File: config.mk
export PLATFORM = ihp-sg13g2
export DESIGN_NAME = gcd_unit_ctrl
export DESIGN_NICKNAME = d
export VERILOG_FILES = /design/src/rtl/gcd_unit_ctrl.sv
export SDC_FILE = /design/constraint.sdc
export NUM_CORES = 1
export LEC_CHECK = 0
export BUFFER_PORTS_ARGS = -buffer_cell sg13g2_buf_2
export CAP_MARGIN = 20
export CORE_AREA = 18 18 81 84
export CTS_CLUSTER_DIAMETER = 60
export DETAILED_ROUTE_END_ITERATION = 10
export DIE_AREA = 0 0 99 102
export GPL_TIMING_DRIVEN = 1
export PLACE_DENSITY = 0.3
export SLEW_MARGIN = 20
export SYNTH_ARGS = -nofsm -noshare
export SYNTH_HDL_FRONTEND = slang
export SYNTH_SLANG_ARGS = --single-unit
File: constraint.sdc
create_clock -name clk -period 0.98 [get_ports clk]
set_input_delay 0.245 -clock clk [delete_from_list [all_inputs] [get_ports clk]]
set_output_delay 0.245 -clock clk [all_outputs]
set_load 0.01 [all_outputs]
File: src/rtl/gcd_unit_ctrl.sv
// gcd_unit_ctrl: control FSM for an iterative subtract-and-swap GCD datapath.
// The FSM accepts an operand pair in IDLE, steers the datapath muxes and
// register enables through swap/subtract steps in CALC, then presents the
// result in DONE until the consumer takes it.
// Optional feature: define GCD_UNIT_CTRL_ITER_EN to add the saturating
// iteration counter and its iter_count output port.
module gcd_unit_ctrl #(
  parameter int CW = 8
) (
  input  logic          clk,
  input  logic          reset,
  input  logic          in_val,
  output logic          in_rdy,
  output logic          out_val,
  input  logic          out_rdy,
  output logic [1:0]    sel_A,
  output logic          sel_B,
  output logic          en_A,
  output logic          en_B,
  input  logic          is_A_lt_B,
  input  logic          is_B_neq_0
`ifdef GCD_UNIT_CTRL_ITER_EN
  ,
  output logic [CW-1:0] iter_count
`endif
);

  typedef enum logic [1:0] {
    IDLE = 2'd0,
    CALC = 2'd1,
    DONE = 2'd2
  } state_t;

  // datapath mux encodings
  localparam logic [1:0] SEL_A_IN  = 2'd0;
  localparam logic [1:0] SEL_A_B   = 2'd1;
  localparam logic [1:0] SEL_A_SUB = 2'd2;
  localparam logic       SEL_B_IN  = 1'b0;
  localparam logic       SEL_B_A   = 1'b1;

  state_t state_q;
  state_t state_d;

  // State register; reset abandons any operation in flight.
  always_ff @(posedge clk or posedge reset) begin
    if (reset) begin
      state_q <= IDLE;
    end else begin
      state_q <= state_d;
    end
  end

  // Next-state and Moore/Mealy outputs; reset forces every output low.
  always_comb begin
    state_d = state_q;
    in_rdy  = 1'b0;
    out_val = 1'b0;
    sel_A   = SEL_A_IN;
    sel_B   = SEL_B_IN;
    en_A    = 1'b0;
    en_B    = 1'b0;

    unique case (state_q)
      IDLE: begin
        in_rdy = 1'b1;
        if (in_val) begin
          sel_A   = SEL_A_IN;
          sel_B   = SEL_B_IN;
          en_A    = 1'b1;
          en_B    = 1'b1;
          state_d = CALC;
        end
      end
      CALC: begin
        if (is_A_lt_B) begin
          sel_A = SEL_A_B;
          sel_B = SEL_B_A;
          en_A  = 1'b1;
          en_B  = 1'b1;
        end else if (is_B_neq_0) begin
          sel_A = SEL_A_SUB;
          en_A  = 1'b1;
        end else begin
          state_d = DONE;
        end
      end
      DONE: begin
        out_val = 1'b1;
        if (out_rdy) begin
          state_d = IDLE;
        end
      end
      default: begin
        state_d = IDLE;
      end
    endcase

    if (reset) begin
      state_d = IDLE;
      in_rdy  = 1'b0;
      out_val = 1'b0;
      sel_A   = SEL_A_IN;
      sel_B   = SEL_B_IN;
      en_A    = 1'b0;
      en_B    = 1'b0;
    end
  end

`ifdef GCD_UNIT_CTRL_ITER_EN
  logic [CW-1:0] iter_q;
  logic          iter_clear;
  logic          iter_step;

  assign iter_clear = in_rdy && in_val;
  assign iter_step  = (state_q == CALC) && (is_A_lt_B || is_B_neq_0);

  // Iteration counter: cleared on accept, counts swap/subtract steps, saturates.
  always_ff @(posedge clk or posedge reset) begin
    if (reset) begin
      iter_q <= '0;
    end else if (iter_clear) begin
      iter_q <= '0;
    end else if (iter_step && (iter_q != '1)) begin
      iter_q <= iter_q + 1'b1;
    end
  end

  assign iter_count = iter_q;
`endif

endmodule
## Word level (Yosys, flattened, before mapping)

Cells that the tools add are included.
Widths: inputs -> output; s select.

- Bits in registers: 2

- Multiplexer cells: 24
- Reduce and logical (&&, ||, !) cells: 2
- Equal/unequal tests: 6

Operators with widths:

| cell | count |
|---|---|
| $mux 2 | 9 |
| $mux 1 | 12 |
| $ne 3x3->1 const B | 4 |
| $pmux 2 s3 | 1 |
| $pmux 1 s2 | 2 |
| $reduce_and 4->1 | 1 |
| $eq 2x1->1 const B | 1 |
| $eq 2x2->1 const B | 1 |
| $logic_not 2->1 | 1 |

## Longest topological paths before layout

Gate-level depths: netlist (run 1).

- Word-level depth: 4
- Mapped depth: 3
- Depth with buffers taken out: 3

## Worst setup path after synthesis (run 1)

OpenSTA, ideal clock, no wires.

- Path type: input-to-output
- From: input reset
- To: output sel_A[0]
- Stages: 3
- Slack: 133 ps
- Path buffers: 1
- Data arrival time: 602 ps
- Required time: 735 ps
- Cell sequence: inv_1 -> and4_2 -> buf_1

- Longest elaborated chain between the ends: 1

Ends and longest elaborated chain:

| element | line | RTL |
|---|---|---|
| start, declared | 11 | `input logic reset,` |
| $mux 2 | 98 | `if (reset) begin` |
| end, declared | 16 | `output logic [1:0] sel_A,` |

Every way passes these cells.

## Final worst setup path (run 1)

- From: register state_q[0]
- To: output sel_A[1]

- Longest elaborated chain between the ends: 3

Ends and longest elaborated chain:

| element | line | RTL |
|---|---|---|
| start, declared | 41 | `state_t state_q;` |
| start signal, assigned | 49 | `state_q <= state_d;` |
| $eq 2x1->1 | 63 | `unique case (state_q)` |
| $mux 2 | -- |  |
| $mux 2 | 98 |  |

Every way passes these cells.

==> results of run 1 <==
## layout make-up
class | instances | area (um^2)
fillers | 318 | 3540
multi-input cells | 16 | 183
repair buffers | 15 | 147
flip-flops and latches | 2 | 102
clock buffers | 3 | 27.2
inverters | 2 | 10.9
## power breakdown
part           internal (mW)  total (mW)  switching [mW]
combinational         0.0314      0.0563          0.0249
clock                 0.0593      0.0876          0.0281
sequential             0.117       0.120         0.00315
## worst max-delay path, stage by stage, from the launching register on
cell      delay, ns
dfrbpq_2       0.19
nor2b_2        0.12
and4_2         0.19
buf_2          0.09
## what timing repair did
action | in CTS | in global routing
hold endpoints to repair | 0 | 0
hold buffers | 0 | 0
gates resized for setup | 2 | 5
pin swaps | 0 | 1
endpoints found under the setup margin | 1 | 6
## path summary, 6_finish.rpt
check	endpoint	startpoint
max	sel_A[1]	state_q[0]
min	state_q[1]	reset
max reg2reg	state_q[0]	state_q[0]
min reg2reg	state_q[0]	state_q[1]
max in group asynchronous	state_q[1]	reset
min in group asynchronous	state_q[0]	reset
## per-layer routing
metal	vias to the layer above	wire length [um]	GRT usage [%]
Metal5	-	0	0
Metal4	0	0	0
Metal2	79	540	3.95
Metal1	111	-	-
Metal3	0	403	2.53
## cells by family (layout without fill, tap and decap cells)
family / Yosys count / in the layout / synth area share, %
AND/OR/NAND/NOR: 14 / 14 / 51.0
flip-flops: 2 / 2 / 35.3
AO/OA/AOI/OAI: 2 / 2 / 7.18
buffers and inverters: 3 / 20 / 6.54
## Yosys cell counts
cell,number
nor3_1,3
a21oi_1,1
buf_1,1
nor2b_1,2
nor4_1,2
inv_1,2
nor2b_2,1
a22oi_1,1
and4_2,2
nor2_1,4
dfrbpq_1,2
## stage by stage
stage | utilization [%] | cells | setup WS (ns) | hold slack, ns
2_1_floorplan | - | 21 | 0.133 | 0.301
3_3_place_gp | 10.0 | 35 | -0.00939 | 0.361
3_5_place_dp | 10.0 | 35 | 0.0181 | 0.357
4_1_cts | 11.1 | 38 | 0.00231 | 0.282
5_1_grt | 11.7 | 38 | -0.0414 | 0.292
6_report | 11.7 | 38 | 0.0199 | 0.292
==> results.py, run 1 <==
metrics = {
    "routing": {
        "wl_um": 943,
        "firstDrtPassIters": 2,
        "avgViaCountPerCell": 5.00,
        "via_count": 190,
        "dr.first_iter.drc_count": 7,
        "drc": 0,
        "post_drt_wl_per_cell_um": 24.8,
        "postRouteAntennaNets": 0,
    },
    "die": {
        "die_y_um": 102,
        "io_pins": 13,
        "taps": 0,
        "fp.coreArea_um2": 4010,
        "dieArea_um2": 10100,
        "rows": 17,
        "start_util_pct": 6.92,
        "fp.dieW_um": 99,
    },
    "sta": {
        "drv_slew": 0,
        "min_period_over_period_pct": 98.0,
        "setup_tns_ns": 0,
        "max_freq_ghz": 1.04,
        "tightest_slew_ns": 0.112,
        "rsz0062_at_grt": "yes",
        "period_needed_ns": 0.960,
        "fin_worst_skew_ns": 0.000208,
        "finalHoldViolCount": 0,
        "drv_fanout": 0,
        "setup_viol": 0,
        "relSlewSlack_pct": 95.5,
    },
    "cells_and_area": {
        "area_growth_pct": 69.3,
        "largest_register": "state_q",
        "final_cell_area_um2": 470,
        "largest_reg_flops": 2,
        "drive_gt1_share_pct": 63.2,
        "reg_top3": "state_q (2)",
        "fin_nets": 46,
        "final_cell_mix": "buf_2 (15), nor2_1 (4)",
        "diodes": 0,
        "layout_commonest_cell": "buf_2",
    },
    "synth": {
        "synthDistinctLibCells": 11,
        "yosysWarnings": 1,
        "yosysSeqAreaShare_pct": 35.3,
        "syn_nets": 27,
        "synth_top_area_share_pct": 35.3,
        "syn_area_per_cell_um2": 13.2,
        "yosys-top-cells-area": "dfrbpq_1 (35%), and4_2 (12%), nor2_1 (10%), nor3_1 (9.8%), nor4_1 (7.8%)",
        "syn_inst": 21,
        "synth_area_um2": 278,
        "synth_top_cell_by_area": "dfrbpq_1",
        "synth-seq-cells": 2,
    },
    "worst_setup_path": {
        "cp_max_fo": 3,
        "crit_type": "reg -> out",
        "rr_worst_depth": 3,
        "cp-end-kind": "output port",
        "worstSetupStartpointType": "flip-flop",
        "crit_required_ns": 0.73,
        "cp_data_arrival_time_ns": 0.72,
        "rrSetupSlack_ns": 0.35,
    },
    "outcome": {
        "outcome": "finished, final reports clean",
    },
    "run": {
        "cap_violations": 0,
    },
    "placed_design": {
        "place_area_um2": 403,
        "routabilityCongestion": 0.460,
        "io_buffers": 12,
        "hpwl_um": 789,
    },
    "cts": {
        "cts_setup_buffers": 0,
        "h-tree-depth": 1,
        "clk_pin_slew_ns": 0.02,
        "cts_tree": "done",
        "cts-root-buf": "buf_2",
        "cts_buffer_depth": 2,
        "clkLatencyLatePin_ns": 0.13,
        "numCtsBuffers": 3,
        "numClockSinks": 2,
    },
    "grt": {
        "grt_pass1_wl_mm": 1.49,
        "track_usage_pct": 1.59,
        "first_global_vias": 213,
        "antenna_found_initial": 0,
        "grt_max_degree": 8,
        "overflow": 0,
    },
    "pwr": {
        "p_leak_nw": 221,
        "peakVddDrop_uv": 1550,
        "p_per_area_nw_per_um2": 563,
        "power_mw": 0.264,
    },
    "worst_hold_path": {
        "min_delay_path_depth": 2,
        "hold_path_class": "in -> reg",
    },
}
Power figures use the tool's default switching activity.
==> inputs of run 2 (changes only) <==
--- a/config.mk
+++ b/config.mk
@@ -5,12 +5,13 @@
 export SDC_FILE = /design/constraint.sdc
 export NUM_CORES = 1
 export LEC_CHECK = 0
+export ABC_AREA = 1
 export BUFFER_PORTS_ARGS = -buffer_cell sg13g2_buf_2
 export CAP_MARGIN = 20
-export CORE_AREA = 18 18 81 84
+export CORE_AREA = 22 22 85 88
 export CTS_CLUSTER_DIAMETER = 60
 export DETAILED_ROUTE_END_ITERATION = 10
-export DIE_AREA = 0 0 99 102
+export DIE_AREA = 0 0 107 110
 export GPL_TIMING_DRIVEN = 1
 export PLACE_DENSITY = 0.3
 export SLEW_MARGIN = 20
==> results.py, run 2 <==
metrics = {
    "outcome": {
        "outcome": "finished, violations left",
        "violations": "setup timing",
    },
    "worst_setup_path": {
        "cp_data_arrival_time_ns": 0.77,
        "crit_chain": "nor3_2, buf_2, nand2_2, o21ai_1, buf_2",
        "max_stage_delay_ns": 0.19,
        "crit_required_ns": 0.73,
        "cpMaxStageDelayCell": "dfrbpq_2",
        "cp-end-kind": "output port",
        "crit_type": "reg -> out",
        "path_buf_inv": 2,
        "path_common_cell": "buf_2",
        "cp_max_fo": 3,
        "worstSetupStartpointType": "flip-flop",
        "cpLargestDelayFamily": "buffers and inverters",
    },
    "cells_and_area": {
        "largest_reg_flops": 2,
        "final_cell_mix": "buf_2 (18), buf_1 (13), inv_1 (4), o21ai_1 (4), nand2_2 (3)",
        "final_core_util_pct": 13.8,
        "n_fill_cell": 331,
        "diodes": 0,
        "layout_commonest_cell": "buf_2",
        "reg_top3": "state_q (2)",
        "fin_nets": 64,
        "largest_register": "state_q",
        "ff_latch_area_um2": 102,
        "final_cell_area_um2": 559,
        "drive_gt1_share_pct": 50.0,
        "area_growth_pct": 92.5,
        "multi_input_area_um2": 163,
    },
    "sta": {
        "holdWs_ns": 0.324,
        "period_needed_ns": 1.02,
        "min_period_over_period_pct": 104,
        "tightest_slew_ns": 0.157,
        "drv_slew": 0,
        "setup_viol": 5,
        "drv_fanout": 0,
        "finalHoldViolCount": 0,
        "rsz0062_at_grt": "yes",
        "max_freq_ghz": 0.984,
        "fin_worst_skew_ns": 0.000295,
        "setup_slack_ns": -0.0361,
        "relSlewSlack_pct": 93.7,
    },
    "placed_design": {
        "hpwl_um": 790,
        "place_area_um2": 421,
        "dp_slack_ns": 0.0144,
        "io_buffers": 12,
        "routabilityCongestion": 0.477,
    },
    "routing": {
        "avgViaCountPerCell": 4.32,
        "drc": 0,
        "metal2_length_um": 672,
        "postRouteAntennaNets": 0,
        "wl_mm": 1.11,
        "dr.first_iter.drc_count": 24,
        "metal4_length_um": 26,
        "via_count": 242,
        "firstDrtPassIters": 4,
        "wl_metal3_um": 407,
        "post_drt_wl_per_cell_um": 19.7,
    },
    "grt": {
        "first_global_vias": 266,
        "overflow": 0,
        "track_usage_pct": 1.40,
        "grt_max_degree": 5,
        "use_metal4_pct": 0,
        "grt_pass1_wl_mm": 1.62,
        "grt_use_metal2_pct": 3.64,
        "antenna_found_initial": 0,
        "metal3_usage_pct": 2.13,
        "grt-busiest-layer": "Metal2",
    },
    "run": {
        "cap_violations": 0,
    },
    "synth": {
        "synth_top_area_share_pct": 33.8,
        "yosysSeqAreaShare_pct": 33.8,
        "yosysWarnings": 1,
        "yosys-top-cells-area": "dfrbpq_1 (34%), o21ai_1 (13%), nand2_1 (10%), nor2_1 (10%), inv_1 (7.5%)",
        "syn_nets": 32,
        "yosys-top-cells-count": "inv_1 (4), nand2_1 (4), nor2_1 (4), o21ai_1 (4)",
        "ys.flop_type": "dfrbpq_1",
        "syn_inst": 26,
        "synth_top_cell_by_area": "dfrbpq_1",
        "synth-seq-cells": 2,
        "synth_area_um2": 290,
        "synthDistinctLibCells": 12,
        "syn_area_per_cell_um2": 11.2,
    },
    "cts": {
        "h-tree-depth": 1,
        "cts-root-buf": "buf_2",
        "numCtsBuffers": 3,
        "numClockSinks": 2,
        "clkLatencyLatePin_ns": 0.13,
        "clk_pin_slew_ns": 0.02,
        "cts_buffer_depth": 2,
        "cts_tree": "done",
    },
    "die": {
        "start_util_pct": 7.18,
        "io_pins": 13,
        "die_y_um": 110,
        "taps": 0,
        "fp.dieW_um": 107,
        "dieArea_um2": 11800,
        "fp.coreArea_um2": 4040,
        "rows": 17,
    },
    "pwr": {
        "peakVddDrop_uv": 933,
        "power_mw": 0.309,
        "netSwitchingPower_mw": 0.0797,
        "internal_power_mw": 0.229,
        "p_per_area_nw_per_um2": 553,
        "p_comb_share_pct": 29.3,
        "p_leak_nw": 215,
        "power.share.clock_pct": 28.6,
        "seqPwrFrac_pct": 42.0,
        "netSwitchingFraction_pct": 25.8,
    },
    "worst_hold_path": {
        "hold_path_class": "in -> reg",
    },
}
run 2: cell types whose count changed in the layout (fill, tap and decap cells not counted), sizes merged, moves of 2 or more:
cell	before	now
buf	18	31
inv	2	6
and4	2	0
o21ai	0	4
nand2	0	5
nor2b	3	1
nor4	2	0
run 2: final timing paths:
kind | start | to | slack, ns | cells past startpoint
setup reg to reg | state_q[1] | state_q[1] | 0 | 9
max in group asynchronous | reset | state_q[1] | 0.55 | 3
setup / recovery | state_q[1] | en_B | -0.04 | 5
hold / removal | out_rdy | state_q[1] | 0.32 | 4
hold reg to reg | state_q[1] | state_q[1] | 0.41 | 4
min in group asynchronous | reset | state_q[0] | 0.41 | 3
run 2: timing repair:
item | CTS | global route
hold buffers | 0 | 0
pin swaps | 1 | 2
gates resized for setup | 2 | 7
setup endpoints to repair | 5 | 8
setup buffers | 11 | 2
gates cloned | 0 | 0
run 2: layout make-up:
type                       count  share of cell area [%]
multi-input combinational     17                    29.2
clock buffer                   3                    4.87
timing repair buffer          28                    41.2
sequential                     2                    18.2
inverter                       6                    6.49
run 2: worst min-delay path, delay by kind of cell:
kind / cells / cell delay (ns)
and+or+nand+nor: 2 / 0.09
buffers and inverters: 2 / 0.08
run 2: metal layers:
| layer | vias up | share of wire, % |
|---|---|---|
| Metal1 | 141 | - |
| Metal2 | 95 | 61 |
| Metal3 | 6 | 37 |
| Metal4 | 0 | 2.4 |
| Metal5 | - | 0 |
run 2: power by group through the flow:
stage                     logic (mW)  clock network, mW  registers (mW)
after floorplan               0.0326                  0           0.127
after global placement        0.0684                  0           0.129
after detailed placement      0.0678                  0           0.129
after CTS                     0.0841             0.0911           0.129
after global routing           0.103             0.0954           0.130
final                         0.0907             0.0886           0.130
run 2: logic make-up (layout without fill, tap and decap cells):
| group | Yosys count | after routing | share of synthesized area, % |
|---|---|---|---|
| buf+inv | 7 | 37 | 15.0 |
| simple gates | 13 | 13 | 38.8 |
| flops | 2 | 2 | 33.8 |
| compound gates | 4 | 4 | 12.5 |
run 2: through the flow:
stage | cells | setup TNS (ns)
6_report | 56 | -0.106
5_1_grt | 56 | -0.638
4_1_cts | 55 | -0.0263
3_5_place_dp | 41 | 0
3_3_place_gp | 41 | 0
2_1_floorplan | 26 | 0
==> inputs of run 3 (changes only) <==
==> constraint.sdc (replaced) <==
create_clock -name clk -period 0.88 [get_ports clk]
set_input_delay 0.22 -clock clk [delete_from_list [all_inputs] [get_ports clk]]
set_output_delay 0.22 -clock clk [all_outputs]
set_load 0.01 [all_outputs]
==> results.py, run 3 (same netlist as run 2, synthesis figures left out) <==
metrics = {
    "outcome": {
        "outcome": "finished, violations left",
        "violations": "setup timing",
    },
    "routing": {
        "postRouteAntennaNets": 0,
        "firstDrtPassIters": 2,
        "wl_um": 888,
        "via_count": 206,
        "dr.first_iter.drc_count": 6,
        "post_drt_wl_per_cell_um": 18.5,
        "drc": 0,
        "avgViaCountPerCell": 4.29,
    },
    "pwr": {
        "p_per_area_nw_per_um2": 677,
        "power_mw": 0.329,
        "p_leak_nw": 219,
        "peakVddDrop_uv": 2420,
    },
    "sta": {
        "rsz0062_at_grt": "yes",
        "period_needed_ns": 0.938,
        "finalHoldViolCount": 0,
        "setup_slack_ns": -0.0584,
        "tightest_slew_ns": 0.150,
        "min_period_over_period_pct": 107,
        "relSlewSlack_pct": 94.0,
        "fin_worst_skew_ns": 0.00000781,
        "holdWs_ns": 0.295,
        "max_freq_ghz": 1.07,
        "drv_slew": 0,
        "drv_fanout": 0,
        "setup_viol": 6,
    },
    "cells_and_area": {
        "final_cell_mix": "buf_2 (16), buf_1 (7)",
        "largest_reg_flops": 2,
        "fin_nets": 56,
        "largest_register": "state_q",
        "final_core_util_pct": 12.0,
        "layoutNonFillerInstCount": 48,
        "layout_commonest_cell": "buf_2",
        "reg_top3": "state_q (2)",
        "area_growth_pct": 67.5,
        "drive_gt1_share_pct": 45.8,
        "diodes": 0,
        "final_cell_area_um2": 486,
    },
    "cts": {
        "cts_buffer_depth": 2,
        "clkLatencyLatePin_ns": 0.13,
        "clk_pin_slew_ns": 0.02,
        "h-tree-depth": 1,
        "numClockSinks": 2,
        "numCtsBuffers": 3,
        "cts_tree": "done",
        "cts-root-buf": "buf_2",
    },
    "placed_design": {
        "io_buffers": 12,
        "routabilityCongestion": 0.476,
        "place_area_um2": 435,
        "place_inst": 43,
    },
    "worst_setup_path": {
        "worstSetupStartpointType": "flip-flop",
        "timing.rr.end": "state_q[1]",
        "rrSetupSlack_ns": 0.14,
        "crit_type": "reg -> out",
        "cp-end-kind": "output port",
        "rr_worst_depth": 8,
        "cp_max_fo": 4,
        "cp_data_arrival_time_ns": 0.72,
        "crit_required_ns": 0.66,
        "reg2reg_from": "state_q[0]",
    },
    "grt": {
        "grt_max_degree": 5,
        "first_global_vias": 247,
        "antenna_found_initial": 0,
        "grt_pass1_wl_mm": 1.48,
        "track_usage_pct": 1.32,
        "overflow": 0,
    },
    "die": {
        "rows": 17,
        "die_y_um": 110,
        "start_util_pct": 7.18,
        "fp.coreArea_um2": 4040,
        "fp.dieW_um": 107,
        "taps": 0,
        "dieArea_um2": 11800,
        "io_pins": 13,
    },
    "worst_hold_path": {
        "hold-path-endpoint": "state_q[1]",
        "min-delay-start": "out_rdy",
        "hold_path_class": "in -> reg",
        "min_delay_path_depth": 4,
    },
    "run": {
        "cap_violations": 0,
    },
}
run 3: cell types whose count changed in the layout (fill, tap and decap cells not counted):
cell,previous run,this run
nand2_1,2,4
buf_1,13,7
inv_2,2,1
nor2_2,2,0
buf_2,18,16
nand2_2,3,1
inv_4,0,1
nor2_1,2,4
run 3: timing repair:
| action | CTS | global route |
|---|---|---|
| gates resized for setup | 3 | 1 |
| endpoints found under the setup margin | 6 | 8 |
| setup buffers | 6 | 1 |
| hold buffers | 0 | 0 |
| pin swaps | 1 | 1 |
| endpoints found under the hold margin | 0 | 0 |
run 3: worst max path at each step:
stage	startpoint	endpoint	cells past startpoint
5_1_grt	state_q[0]	en_B	5
4_1_cts	state_q[0]	en_B	5
3_5_place_dp	reset	en_B	5
2_1_floorplan	reset	sel_A[0]	4
6_report	state_q[0]	en_B	5
3_3_place_gp	reset	en_B	5
run 3: where the power goes:
part           switching, mW  internal, mW  total (mW)
Sequential           0.00575         0.139       0.145
Clock                 0.0346        0.0661       0.101
Combinational         0.0425        0.0409      0.0835
Total                 0.0829         0.246       0.329
run 3: final cells by class:
cell class	count	area, um^2
clock buffers	3	27.2
inverters	6	39.9
fillers	332	3550
multi-input cells	17	149
flip-flops and latches	2	102
repair buffers	20	169
run 3: routing by layer:
layer,track usage [%],routed length (um)
Metal4,0,0
Metal2,3.19,495
Metal5,0,0
Metal3,2.20,393
run 3: worst max-delay path, stage by stage, from the launching register on:
cell,delay (ns)
dfrbpq_2,0.19
inv_4,0.03
nor3_2,0.11
nand2_1,0.10
o21ai_1,0.06
buf_2,0.10
run 3: per-stage QoR:
stage	setup TNS [ns]	worst slack, ns
floorplan	0	0.0836
global placement	-0.103	-0.0355
detailed placement	-0.0798	-0.0310
CTS	-0.307	-0.0752
global route	-0.642	-0.141
finish	-0.203	-0.0584
